--- src/rtl/seg_scan_driver.sv ---
// Time-multiplexed 7-segment scanner: pending/shadow word buffering, DRIVE/BLANK digit scan.
// Optional feature: define SEG_LEADING_ZERO_BLANK_EN to blank digits above the most significant nonzero digit.
module seg_scan_driver #(
  parameter int DIGITS    = 4,
  parameter int SCAN_DIV  = 50_000,
  parameter int BLANK_CYC = 500
) (
  input  logic                  clk,
  input  logic                  rst,
  input  logic [4*DIGITS-1:0]   din,
  input  logic [DIGITS-1:0]     dp_in,
  input  logic                  din_valid,
  output logic                  din_ready,
  output logic [DIGITS-1:0]     cs_n,
  output logic [7:0]            dx,
  output logic                  dbg_state
);

  localparam int IW      = (DIGITS > 1) ? $clog2(DIGITS) : 1;
  localparam int CNT_MAX = (SCAN_DIV > BLANK_CYC) ? SCAN_DIV : BLANK_CYC;
  localparam int CW      = (CNT_MAX > 1) ? $clog2(CNT_MAX) : 1;
  localparam bit HAS_BLANK = (BLANK_CYC > 0);
  localparam logic [CW-1:0] SCAN_LAST  = CW'(SCAN_DIV - 1);
  localparam logic [CW-1:0] BLANK_LAST = CW'((BLANK_CYC > 0) ? BLANK_CYC - 1 : 0);
  localparam logic [IW-1:0] IDX_LAST   = IW'(DIGITS - 1);

  typedef enum logic {ST_DRIVE = 1'b0, ST_BLANK = 1'b1} state_t;

  state_t                state_q, state_d;
  logic [CW-1:0]         cnt_q, cnt_d;
  logic [IW-1:0]         idx_q, idx_d;
  logic [4*DIGITS-1:0]   pend_q, pend_d, disp_q, disp_d;
  logic [DIGITS-1:0]     pend_dp_q, pend_dp_d, disp_dp_q, disp_dp_d;
  logic                  full_q, full_d;
  logic [DIGITS-1:0]     cs_n_q, cs_n_d;
  logic [7:0]            dx_q, dx_d;

  logic                  advance, frame_wrap, accept;
  logic [3:0]            cur_digit;
  logic                  cur_dp;

  function automatic logic [7:0] seg_encode(input logic [3:0] d, input logic dp);
    logic [7:0] s;
    case (d)
      4'h0: s = 8'hC0;  4'h1: s = 8'hF9;  4'h2: s = 8'hA4;  4'h3: s = 8'hB0;
      4'h4: s = 8'h99;  4'h5: s = 8'h92;  4'h6: s = 8'h82;  4'h7: s = 8'hF8;
      4'h8: s = 8'h80;  4'h9: s = 8'h90;  4'hA: s = 8'h88;  4'hB: s = 8'h83;
      4'hC: s = 8'hC6;  4'hD: s = 8'hA1;  4'hE: s = 8'h86;  default: s = 8'h8E;
    endcase
    s[7] = ~dp;
    return s;
  endfunction

  // Handshake: a word transfers on a clk edge where din_valid && din_ready;
  // din_ready is low whenever the pending slot is full, so nothing is dropped.
  assign din_ready = ~full_q;
  assign accept    = din_valid && ~full_q;
  assign cs_n      = cs_n_q;
  assign dx        = dx_q;
  assign dbg_state = state_q;

  always_comb begin
    state_d    = state_q;
    cnt_d      = cnt_q + 1'b1;
    idx_d      = idx_q;
    advance    = 1'b0;
    frame_wrap = 1'b0;
    case (state_q)
      ST_DRIVE: if (cnt_q == SCAN_LAST) begin
        cnt_d = '0;
        if (HAS_BLANK) state_d = ST_BLANK;
        else           advance = 1'b1;
      end
      ST_BLANK: if (cnt_q == BLANK_LAST) begin
        cnt_d   = '0;
        state_d = ST_DRIVE;
        advance = 1'b1;
      end
      default: state_d = ST_DRIVE;
    endcase
    if (advance) begin
      if (idx_q == IDX_LAST) begin
        idx_d      = '0;
        frame_wrap = 1'b1;
      end else begin
        idx_d = idx_q + 1'b1;
      end
    end
  end

  // The shadow only updates as idx wraps to 0, so a frame never mixes two words.
  always_comb begin
    pend_d    = pend_q;
    pend_dp_d = pend_dp_q;
    disp_d    = disp_q;
    disp_dp_d = disp_dp_q;
    full_d    = full_q;
    if (frame_wrap && full_q) begin
      disp_d    = pend_q;
      disp_dp_d = pend_dp_q;
      full_d    = 1'b0;
    end
    if (accept) begin
      pend_d    = din;
      pend_dp_d = dp_in;
      full_d    = 1'b1;
    end
  end

  always_comb begin
    cur_digit = 4'h0;
    cur_dp    = 1'b0;
    for (int i = 0; i < DIGITS; i++) begin
      if (idx_q == IW'(i)) begin
        cur_digit = disp_q[4*i +: 4];
        cur_dp    = disp_dp_q[i];
      end
    end
  end

`ifdef SEG_LEADING_ZERO_BLANK_EN
  logic [IW-1:0] msd;
  always_comb begin
    msd = '0;
    for (int i = 0; i < DIGITS; i++) begin
      if (disp_q[4*i +: 4] != 4'h0) msd = IW'(i);
    end
  end
`endif

  always_comb begin
    cs_n_d = '1;
    dx_d   = 8'hFF;
    if (state_q == ST_DRIVE) begin
      for (int i = 0; i < DIGITS; i++) cs_n_d[i] = (idx_q != IW'(i));
      dx_d = seg_encode(cur_digit, cur_dp);
`ifdef SEG_LEADING_ZERO_BLANK_EN
      if (idx_q > msd) dx_d = {~cur_dp, 7'h7F};
`endif
    end
  end

  always_ff @(posedge clk or posedge rst) begin
    if (rst) begin
      state_q   <= ST_DRIVE;
      cnt_q     <= '0;
      idx_q     <= '0;
      pend_q    <= '0;
      pend_dp_q <= '0;
      disp_q    <= '0;
      disp_dp_q <= '0;
      full_q    <= 1'b0;
      cs_n_q    <= '1;
      dx_q      <= 8'hFF;
    end else begin
      state_q   <= state_d;
      cnt_q     <= cnt_d;
      idx_q     <= idx_d;
      pend_q    <= pend_d;
      pend_dp_q <= pend_dp_d;
      disp_q    <= disp_d;
      disp_dp_q <= disp_dp_d;
      full_q    <= full_d;
      cs_n_q    <= cs_n_d;
      dx_q      <= dx_d;
    end
  end

endmodule

--- config.mk ---
export PLATFORM = asap7
export DESIGN_NAME = seg_scan_driver
export DESIGN_NICKNAME = d
export VERILOG_FILES = /design/src/rtl/seg_scan_driver.sv
export SDC_FILE = /design/constraint.sdc
export NUM_CORES = 1
export LEC_CHECK = 0
export BUFFER_PORTS_ARGS = -buffer_cell BUFx2_ASAP7_75t_R
export CELL_PAD_IN_SITES_DETAIL_PLACEMENT = 1
export CELL_PAD_IN_SITES_GLOBAL_PLACEMENT = 1
export CORE_MARGIN = 1
export CORE_UTILIZATION = 49
export CORNER = TC
export CTS_CLUSTER_DIAMETER = 8
export DETAILED_ROUTE_END_ITERATION = 16
export GPL_ROUTABILITY_DRIVEN = 1
export PLACE_DENSITY = 0.92
export SLEW_MARGIN = 10
export SYNTH_ARGS = -nofsm -noshare
export SYNTH_HDL_FRONTEND = slang
export SYNTH_SLANG_ARGS = --single-unit
export TNS_END_PERCENT = 5
--- constraint.sdc ---
# times in ps, capacitances in fF
create_clock -name clk -period 326 [get_ports clk]
set_input_delay 16.3 -clock clk [delete_from_list [all_inputs] [get_ports clk]]
set_output_delay 16.3 -clock clk [all_outputs]
set_load 5 [all_outputs]
# After elaboration in Yosys (flattened, before gate mapping)

Memory sizes are Yosys's and may differ from the RTL's.
Index checks and enable logic that the tools add are counted.

Register bits: 72
Bits in read-only memories: 112
Input bits: 23
Output and inout bits: 14
Logic and storage cells: 52
Memories kept: 1

Memory list:

| memory          | depth | width | rd ports | clocked after memory_dff | write ports | line | text |
|---|---|---|---|---|---|---|---|
| (no name shown) | 16    | 7     | 1        | 0                        | 0           | 44   | `case (d)` |

$add $sub $neg: 2
Equal/unequal tests: 8
Multiplexer cells: 23
Bitwise gates (word level): 3
Reduce and logical (&&, ||, !) cells: 5

Operator list:

| kind                                           | count |
|---|---|
| two-way mux 16 bit                             | 2 |
| one-hot mux 16 bit (2 select lines)            | 1 |
| two-way mux 4 bit                              | 5 |
| adder 16 x 1 -> 16 bit, second input constant  | 1 |
| == test 16 bit, second input constant          | 1 |
| == test 16 x 9 -> 1 bit, second input constant | 1 |
| two-way mux 1 bit                              | 12 |
| two-way mux 8 bit                              | 1 |
| == test 2 bit, second input constant           | 2 |
| != test 2 bit, second input constant           | 2 |
| nonzero test 2 bit                             | 2 |
| NOT 1 bit                                      | 3 |
| adder 2 x 1 -> 2 bit, second input constant    | 1 |
| == test 2 x 1 -> 1 bit, second input constant  | 1 |
| logical AND 1 bit                              | 2 |
| zero test 2 bit                                | 1 |
| two-way mux 2 bit                              | 1 |
| != test 2 x 1 -> 1 bit, second input constant  | 1 |
| one-hot mux 1 bit (2 select lines)             | 1 |

# Longest topological paths before layout

Gate-level depths: netlist of the first run.

Word-level depth: 7
Mapped depth: 7
Mapped depth without buffers: 5

# Worst setup path before layout of the first run

OpenSTA, ideal clock, no wires.

Path kind: flip-flop to flip-flop
Start: reg cnt_q[2]
End: reg cnt_q[15]
Setup time: 19.7 ps
Arrival: 293.5 ps
Data required time: 306.3 ps
Path slack: 12.8 ps
Stages on the path, launching flop included: 7
Buffers on the path: 1
Clock period less this slack: 313.2 ps
Path through: DFFASRHQNx1 -> OR4x1 -> BUFx6f -> OR4x2 -> OR5x1 -> OAI21x1 -> AND3x2

Cells in the longest elaborated chain, start to end: 3
Elaborated cells on any way between the ends: 6
Classes of those cells: add/sub (1); eq/ne (2); mux (3)

Ends and longest elaborated chain:

| what                                           | line   | text |
|---|---|---|
| from (decl)                                    | 30     | `logic [CW-1:0] cnt_q, cnt_d;` |
| from (signal assigned)                         | 157    | `cnt_q <= cnt_d;` |
| adder 16 x 1 -> 16 bit (tied with other cells) | 64     | `cnt_d = cnt_q + 1'b1;` |
| two-way mux 16 bit, on equally long branches   | 74, 69 |  |
| one-hot mux 16 bit (2 select lines) (*)        | 68     | `case (state_q)` |
| net cnt_d[15]                                  | 30     |  |

The timed path passes the listed nets; every way through them passes the cells marked *.
A chain may end at the register's enable or synchronous reset.

# Worst setup path in the final report of the first run

Start: reg cnt_q[5]
End: reg disp_q[3]

Cells in the longest elaborated chain, start to end: 5

Ends and longest elaborated chain:

| what                    | line | text |
|---|---|---|
| == test 16 x 9 -> 1 bit | 74   | `ST_BLANK: if (cnt_q == BLANK_LAST) begin` |
| two-way mux 1 bit       | 74   |  |
| two-way mux 1 bit       | 68   |  |
| two-way mux 1 bit       | 81   | `if (advance) begin` |
| logical AND 1 bit       | 98   | `if (frame_wrap && full_q) begin` |
| to (signal assigned)    | 161  | `disp_q <= disp_d;` |
| to (decl)               | 32   | `logic [4*DIGITS-1:0] pend_q, pend_d, disp_q, disp_d;` |

No other way between the ends.

==> impl_metrics.tcl, run 1 <==
set metrics [dict create \
    netlist_area_um2 52.3 \
    num_rows 37 \
    worstPathCellList "OR4x2 -> OR4x1 -> OR5x1 -> BUFx6f -> AND2x2 -> AOI21x1" \
    diodes 0 \
    cts-root-buf "BUFx2" \
    grt_pass1_vias 3689 \
    fillers 744 \
    path_buf_inv 1 \
    r2r_slack_ps 4 \
    clk_latency_ps 67 \
    synthDistinctLibCells 34 \
    power_mw 0.415 \
    syn_avg_cell_area_um2 0.160 \
    slowest_stage "DFFASRHQNx1" \
    first_iter_violations 107 \
    worstHoldEndpoint "full_q" \
    clock_sinks 72 \
    core_um2 102 \
    clock_path_buffers 2 \
    rr_endpoint "disp_q[3]" \
    grt_pass1_wl_um 2000 \
    final_antenna_net_count 0 \
    yosysSeqAreaShare_pct 52.2 \
    drt_pre_antenna_iters 4 \
    tns_ps 0 \
    netlist_instances 326 \
    cts_tree "done" \
    arrival_ps 367 \
    globalRouteTotalUtil_pct 10.6 \
    drv_slew 0 \
    cp_data_required_time_ps 372 \
    min_from "din_valid" \
    regArea_um2 27.3 \
    p_leak_nw 55.2 \
    gp_congestion 0.539 \
    hold_viol 0 \
    crit_type "flip-flop to flip-flop" \
    gr-total-overflow 0 \
    timing.rr.start "cnt_q[5]" \
    cp_max_fo 21 \
    numCtsBuffers 9 \
    ios 37 \
    status "complete, no violations" \
    crit_path_end_kind "flip-flop" \
    p_per_area_nw_per_um2 6170 \
    remaining_drc_errors 0 \
    maxCapViolations 0 \
    die_h_um 12.3 \
    max_stage_delay_ps 70 \
    num-nets-final 537 \
    yosys_register_bits 72 \
    clk_pin_slew_ps 38 \
    yosysWarnings 1 \
    place_hpwl_um 694 \
    wl_per_cell_um 2.24 \
    syn2layout_area_growth_pct 28.8 \
    hold_path_class "input port to flip-flop" \
    startpoint_type "flip-flop" \
    max_freq_mhz 3110 \
    critPathTopFamily "simple AND/OR/NAND/NOR gates" \
    die_w_um 12.3 \
    slew_headroom_pct 47.1 \
    htree_levels 3 \
    setup_viol 0 \
    tightest_slew_ps 169 \
    layout-drive-gt1-share_pct 43.7 \
    vias 3919 \
    hold_path_depth 4 \
    start_util_pct 51.0 \
    period_share_pct 98.7 \
    io_buffers 36 \
    r2r_cells 6 \
    viasPerCell 6.61 \
    period_minus_slack_ps 322 \
    die_area_um2 152 \
    grt_max_degree 44 \
    peakVddDrop_mv 2.62 \
    fin_worst_skew_ps 7.64 \
    multiInputGateArea_um2 22.3 \
    routed_wl_um 1330 \
]
## cells by family after synthesis
| family | after synthesis | share of synthesized area [%] |
|---|---|---|
| AO/OA/AOI/OAI | 84 | 19.8 |
| XOR/XNOR | 10 | 3.12 |
| adder cells (fa/ha/maj) | 1 | 0.251 |
| buffers and inverters | 47 | 5.08 |
| flip-flops | 72 | 52.2 |
| other | 1 | 0.0837 |
| AND/OR/NAND/NOR | 111 | 19.4 |
## cell type report
cell class,instances,area share [%]
tap,74,3.21
timing repair buffer,122,14.1
clock buffer,15,2.17
clock inverter,1,0.130
sequential,72,40.5
inverter,31,2.04
tie,72,4.68
multi-input combinational,206,33.1
## registers in the layout, summed over array words and instances, names as in the netlist, 2 cells and up
name,cells
pend_dp_q,4
disp_dp_q,4
cnt_q,16
cs_n,4
disp_q,16
dx,8
idx_q,2
pend_q,16
## cell usage in the layout (no fill, tap or decap), types with 9 or more instances in the layout
master	synthesis	layout
AOI21x1	20	20
INVx1	31	30
AND2x2	32	32
OR3x1	9	9
DFFASRHQNx1	72	72
TIEHIx1	1	72
BUFx2	11	112
OA211x2	10	10
BUFx3	4	17
NAND2x1	35	35
OA21x2	21	21
## worst register-to-register path, stage delays in order, from the launching register on
cell	delay [ps]
DFFASRHQNx1	70
OR4x2	55
OR4x1	48
OR5x1	53
BUFx6f	28
AND2x2	31
AOI21x1	14
## report_power, final
group,internal (mW),leakage (nW),switching (mW)
Clock,0.0737,1.77,0.0939
Sequential,0.185,11.8,0.00965
Combinational,0.0281,41.6,0.0251
Total,0.287,55.2,0.129
## stage by stage
stage | area (um2) | utilization, % | setup WS, ps | hold slack (ps) | instances
2_1_floorplan | 55.4 | - | 12.8 | 26.8 | 397
3_3_place_gp | 61.0 | 59.5 | 14.5 | 43.4 | 512
3_5_place_dp | 61.0 | 59.5 | 8.22 | 43.6 | 512
4_1_cts | 66.7 | 65.1 | 3.24 | 0.00135 | 586
5_1_grt | 67.3 | 65.7 | -0.723 | 0.710 | 593
6_report | 67.3 | 65.7 | 4.38 | 5.54 | 593
## how the worst max path moves through the flow
stage,from,to,slack (ps),depth (start not counted)
3_3_place_gp,cnt_q[6],disp_dp_q[2],15,6
4_1_cts,cnt_q[4],disp_q[9],3,6
5_1_grt,cnt_q[5],disp_q[3],-0.7,6
3_5_place_dp,cnt_q[4],disp_q[5],8,6
2_1_floorplan,cnt_q[2],cnt_q[15],13,6
6_report,cnt_q[5],disp_q[3],4,6
## cell usage after synthesis (all sizes together)
library cell,n,area [um2]
DFFASRHQN,72,27.3
NAND2,35,3.06
AND2,33,2.95
INV,31,1.36
OA21,21,2.14
AOI21,20,2.33
BUF,16,1.30
OA211,10,1.17
OR3,9,0.787
OR4,9,0.948
AND3,8,0.714
AO21,8,0.700
OAI21,7,0.816
AO211,5,1.17
AOI211,5,0.875
OR2,5,0.437
OR5,5,0.598
XNOR2,5,0.831
XOR2,5,0.802
AOI22,4,0.583
NOR2,4,0.350
AO221,3,0.437
AND4,2,0.204
AND5,1,0.117
MAJ,1,0.131
OA22,1,0.146
TIEHI,1,0.0437
## repair_timing
item / 4_1_cts / 5_1_grt
endpoints found under the hold margin: 39 / 6
gates resized for setup: 0 / 3
hold buffers: 58 / 6
setup buffers: 0 / 1
endpoints found under the setup margin: 0 / 20
## layer usage
metal / routed length (um) / vias to the layer above / GRT usage [%]
M1: - / 1408 / -
M2: 451 / 2245 / 22.7
M3: 736 / 246 / 23.5
M4: 120 / 20 / 2.86
M5: 20 / 0 / 2.38
M6: 0 / 0 / 0
M7: 0 / - / 0
No activity file was read; power rests on OpenSTA's default activity.
==> run 2, diff against run 1 <==
- RECOVER_POWER: unset -> 100
==> impl_metrics.tcl, run 2 (synthesized netlist as in run 1, its figures left out) <==
set metrics [dict create \
    status "complete, no violations" \
    gp_congestion 0.539 \
    wl_per_cell_um 2.25 \
    dp_slack_ps 8.22 \
    critPathTopFamily "simple AND/OR/NAND/NOR gates" \
    cts-root-buf "BUFx2" \
    num-nets-final 537 \
    slowest_stage "DFFASRHQNx1" \
    vias 3895 \
    period_minus_slack_ps 322 \
    layout-drive-gt1-share_pct 43.5 \
    routed_wl_um 1330 \
    cts_tree "done" \
    drv_slew 0 \
    gr-total-overflow 0 \
    first_iter_violations 112 \
    period_share_pct 98.9 \
    numCtsBuffers 9 \
    p_leak_nw 54.2 \
    max_stage_delay_ps 70 \
    remaining_drc_errors 0 \
    io_buffers 36 \
    startpoint_type "flip-flop" \
    clock_path_buffers 2 \
    max_freq_mhz 3100 \
    maxCapViolations 0 \
    place_hpwl_um 694 \
    die_w_um 12.3 \
    clk_pin_slew_ps 38 \
    num_rows 37 \
    hold_path_class "input port to flip-flop" \
    hold_viol 0 \
    final_common_cell "BUFx2" \
    htree_levels 3 \
    timing.final.ws_setup_ps 3.52 \
    die_h_um 12.3 \
    arrival_ps 368 \
    top_regs "cnt_q: 16 flops, disp_q: 16 flops, pend_q: 16 flops" \
    layout_common_cells "BUFx2, DFFASRHQNx1, TIEHIx1" \
    fin_worst_skew_ps 7.67 \
    cp-startpoint "cnt_q[5]" \
    tightest_slew_ps 306 \
    diodes 0 \
    cp_data_required_time_ps 372 \
    grt_max_degree 44 \
    p_per_area_nw_per_um2 6190 \
    syn2layout_area_growth_pct 28.2 \
    path_buf_inv 1 \
    tns_ps 0 \
    viasPerCell 6.57 \
    final_antenna_net_count 0 \
    drt_pre_antenna_iters 4 \
    min_from "din_valid" \
    clk_latency_ps 67 \
    peakVddDrop_mv 2.65 \
    slew_headroom_pct 4.33 \
    globalRouteTotalUtil_pct 10.6 \
    start_util_pct 51.0 \
    setup_viol 0 \
    worstPathCellList "OR4x2 -> OR4x1 -> OR5x1 -> BUFx6f -> AND2x2 -> AOI21x1" \
    core_um2 102 \
    crit_path_end_kind "flip-flop" \
    grt_pass1_vias 3689 \
    ios 37 \
    clock_sinks 72 \
    cp_max_fo 21 \
    grt_pass1_wl_um 2000 \
    timing.rr.start "cnt_q[5]" \
    crit_type "flip-flop to flip-flop" \
    die_area_um2 152 \
]
[run 2: through the flow]
stage / hold WS [ps] / total power, mW / instances / cell area, um2 / utilization [%]
2_1_floorplan: 26.8 / 0.225 / 397 / 55.4 / -
3_3_place_gp: 43.4 / 0.232 / 512 / 61.0 / 59.5
3_5_place_dp: 43.6 / 0.233 / 512 / 61.0 / 59.5
4_1_cts: 0.00135 / 0.404 / 586 / 66.7 / 65.1
5_1_grt: 0.710 / 0.425 / 593 / 67.1 / 65.4
6_report: 5.09 / 0.415 / 593 / 67.1 / 65.4
[run 2: repair_timing]
action                     CTS  global route
gates resized for setup      0             3
setup buffers                0             1
hold buffers                58             6
setup endpoints to repair    0            20
hold endpoints to repair    39             6
[run 2: power breakdown]
group          switching, mW  internal [mW]  leakage [nW]
Clock                 0.0941         0.0737          1.77
Combinational         0.0251         0.0278          40.7
Sequential           0.00957          0.185          11.8
Total                  0.129          0.286          54.2
[run 2: worst min-delay path, cell delays in order]
cell and delay [ps]:
BUFx2 15, BUFx2 18, BUFx2 18, OA21x2 22
[run 2: path summary, 6_finish.rpt]
check	endpoint	slack, ps	cells past startpoint
min	full_q	5	4
max	disp_q[3]	4	6
max reg2reg	disp_q[3]	4	6
min reg2reg	disp_dp_q[2]	58	1
max in group asynchronous	disp_q[6]	83	5
min in group asynchronous	cnt_q[10]	49	4
[run 2: layout make-up]
cell class	count	area, um2
Fill cell	749	35.4
Sequential cell	72	27.3
Multi-Input combinational cell	206	22.3
Timing Repair Buffer	122	9.26
Tie cell	72	3.15
Tap cell	74	2.16
Clock buffer	15	1.46
Inverter	31	1.36
Clock inverter	1	0.0875
[run 2: metal layers]
layer / global-route usage, % / up-vias / routed length (um)
M1: - / 1408 / -
M2: 22.7 / 2216 / 452
M3: 23.5 / 250 / 740
M4: 2.86 / 21 / 119
M5: 2.38 / 0 / 22
M6: 0 / 0 / 0
M7: 0 / - / 0
==> run 3, diff against run 2 <==
- CTS_CLUSTER_DIAMETER: 8 -> unset
- REMOVE_ABC_BUFFERS: unset -> 1
==> impl_metrics.tcl, run 3 (synthesized netlist as in run 1, its figures left out) <==
set metrics [dict create \
    place_inst 513 \
    startpoint_type "flip-flop" \
    layout-drive-gt1-share_pct 44.1 \
    cp_max_fo 3 \
    clk_pin_slew_ps 39 \
    num-nets-final 542 \
    fin_area_um2 67.4 \
    io_buffers 36 \
    diodes 0 \
    setup_viol 0 \
    gr-total-overflow 0 \
    utilization_pct 65.8 \
    final_antenna_net_count 0 \
    routed_wl_um 1260 \
    numCtsBuffers 9 \
    remaining_drc_errors 0 \
    status "complete, no violations" \
    globalRouteTotalUtil_pct 10.2 \
    hold_path_class "input port to flip-flop" \
    crit_type "flip-flop to flip-flop" \
    syn2layout_area_growth_pct 28.9 \
    clk_latency_ps 68 \
    routedLengthm2_um 412 \
    grt_max_degree 41 \
    viasPerCell 6.57 \
    path_common_cell "OR4x2" \
    wl_per_cell_um 2.11 \
    tightest_slew_ps 204 \
    layout_common_cells "BUFx2, DFFASRHQNx1, TIEHIx1" \
    place_hpwl_um 722 \
    htree_levels 3 \
    rsz0062_at_grt "false" \
    dp_slack_ps 8.05 \
    m4_length_um 101 \
    maxCapViolations 0 \
    hold_viol 0 \
    whs_ps 15.6 \
    wl_m3_um 716 \
    period_minus_slack_ps 320 \
    place_area_um2 60.9 \
    core_um2 102 \
    grt_pass1_vias 3812 \
    p_per_area_nw_per_um2 6300 \
    drt_pre_antenna_iters 3 \
    cp_data_required_time_ps 376 \
    max_freq_mhz 3130 \
    max_stage_delay_ps 70 \
    slew_headroom_pct 36.3 \
    timing.final.ws_setup_ps 6.21 \
    die_h_um 12.3 \
    vias 3927 \
    tns_ps 0 \
    final_cells 598 \
    die_w_um 12.3 \
    peakVddDrop_mv 2.95 \
    top_regs "cnt_q: 16 flops, disp_q: 16 flops, pend_q: 16 flops" \
    power_mw 0.425 \
    die_area_um2 152 \
    final_common_cell "BUFx2" \
    worstPathCellList "OR4x2 -> BUFx2 -> OR4x2 -> OR5x1 -> OAI21x1 -> AND3x2" \
    arrival_ps 370 \
    clock_path_buffers 2 \
    gp_congestion 0.546 \
    clock_sinks 72 \
    cts-root-buf "BUFx2" \
    first_iter_violations 71 \
    drv_slew 0 \
    grt_pass1_wl_um 1930 \
    fin_worst_skew_ps 6.79 \
    period_share_pct 98.1 \
    ios 37 \
    slowest_stage "DFFASRHQNx1" \
    cts_tree "done" \
    crit_path_end_kind "flip-flop" \
    start_util_pct 51.0 \
    num_rows 37 \
    p_leak_nw 54.5 \
]
==> run 3: layout make-up <==
| class | instances | area, um2 |
|---|---|---|
| Sequential cell | 72 | 27.3 |
| Fill cell | 783 | 35.1 |
| Timing Repair Buffer | 127 | 9.55 |
| Clock buffer | 13 | 1.41 |
| Inverter | 31 | 1.36 |
| Tie cell | 72 | 3.15 |
| Tap cell | 74 | 2.16 |
| Clock inverter | 3 | 0.248 |
| Multi-Input combinational cell | 206 | 22.2 |
==> run 3: power breakdown <==
part	switching, mW	internal, mW	leakage (nW)
registers	0.00918	0.185	11.8
logic	0.0243	0.0295	40.7
clock network	0.0986	0.0781	1.99
total	0.132	0.292	54.5
==> run 3: layer usage <==
metal	GRT usage, %	part of all wire (%)
M4	3.33	8.0
M6	0	0
M2	20.3	33
M3	23.3	57
M5	2.87	2.2
M7	0	0
==> run 3: path summary, 6_finish.rpt <==
check / start / to / slack [ps] / cells past startpoint
worst max-delay path: cnt_q[6] / cnt_q[15] / 6 / 6
min in group asynchronous: rst / disp_dp_q[1] / 39 / 5
worst min register to register: pend_q[2] / disp_q[2] / 52 / 1
max in group asynchronous: rst / disp_q[10] / 138 / 6
worst max register to register: cnt_q[6] / cnt_q[15] / 6 / 6
worst min-delay path: din[13] / pend_q[13] / 16 / 5
==> run 3: critical path: cells and delay by family, from the launching register on <==
kind / cells / cell delay, ps
AO/OA/AOI/OAI: 1 / 18
flip-flops: 1 / 70
AND/OR/NAND/NOR: 4 / 189
buffers and inverters: 1 / 25
==> run 3: timing repair <==
| item | 4_1_cts | 5_1_grt |
|---|---|---|
| hold buffers | 66 | 1 |
| setup buffers | 0 | 2 |
| setup endpoints to repair | 0 | 15 |
| hold endpoints to repair | 42 | 1 |
| gates resized for setup | 0 | 1 |
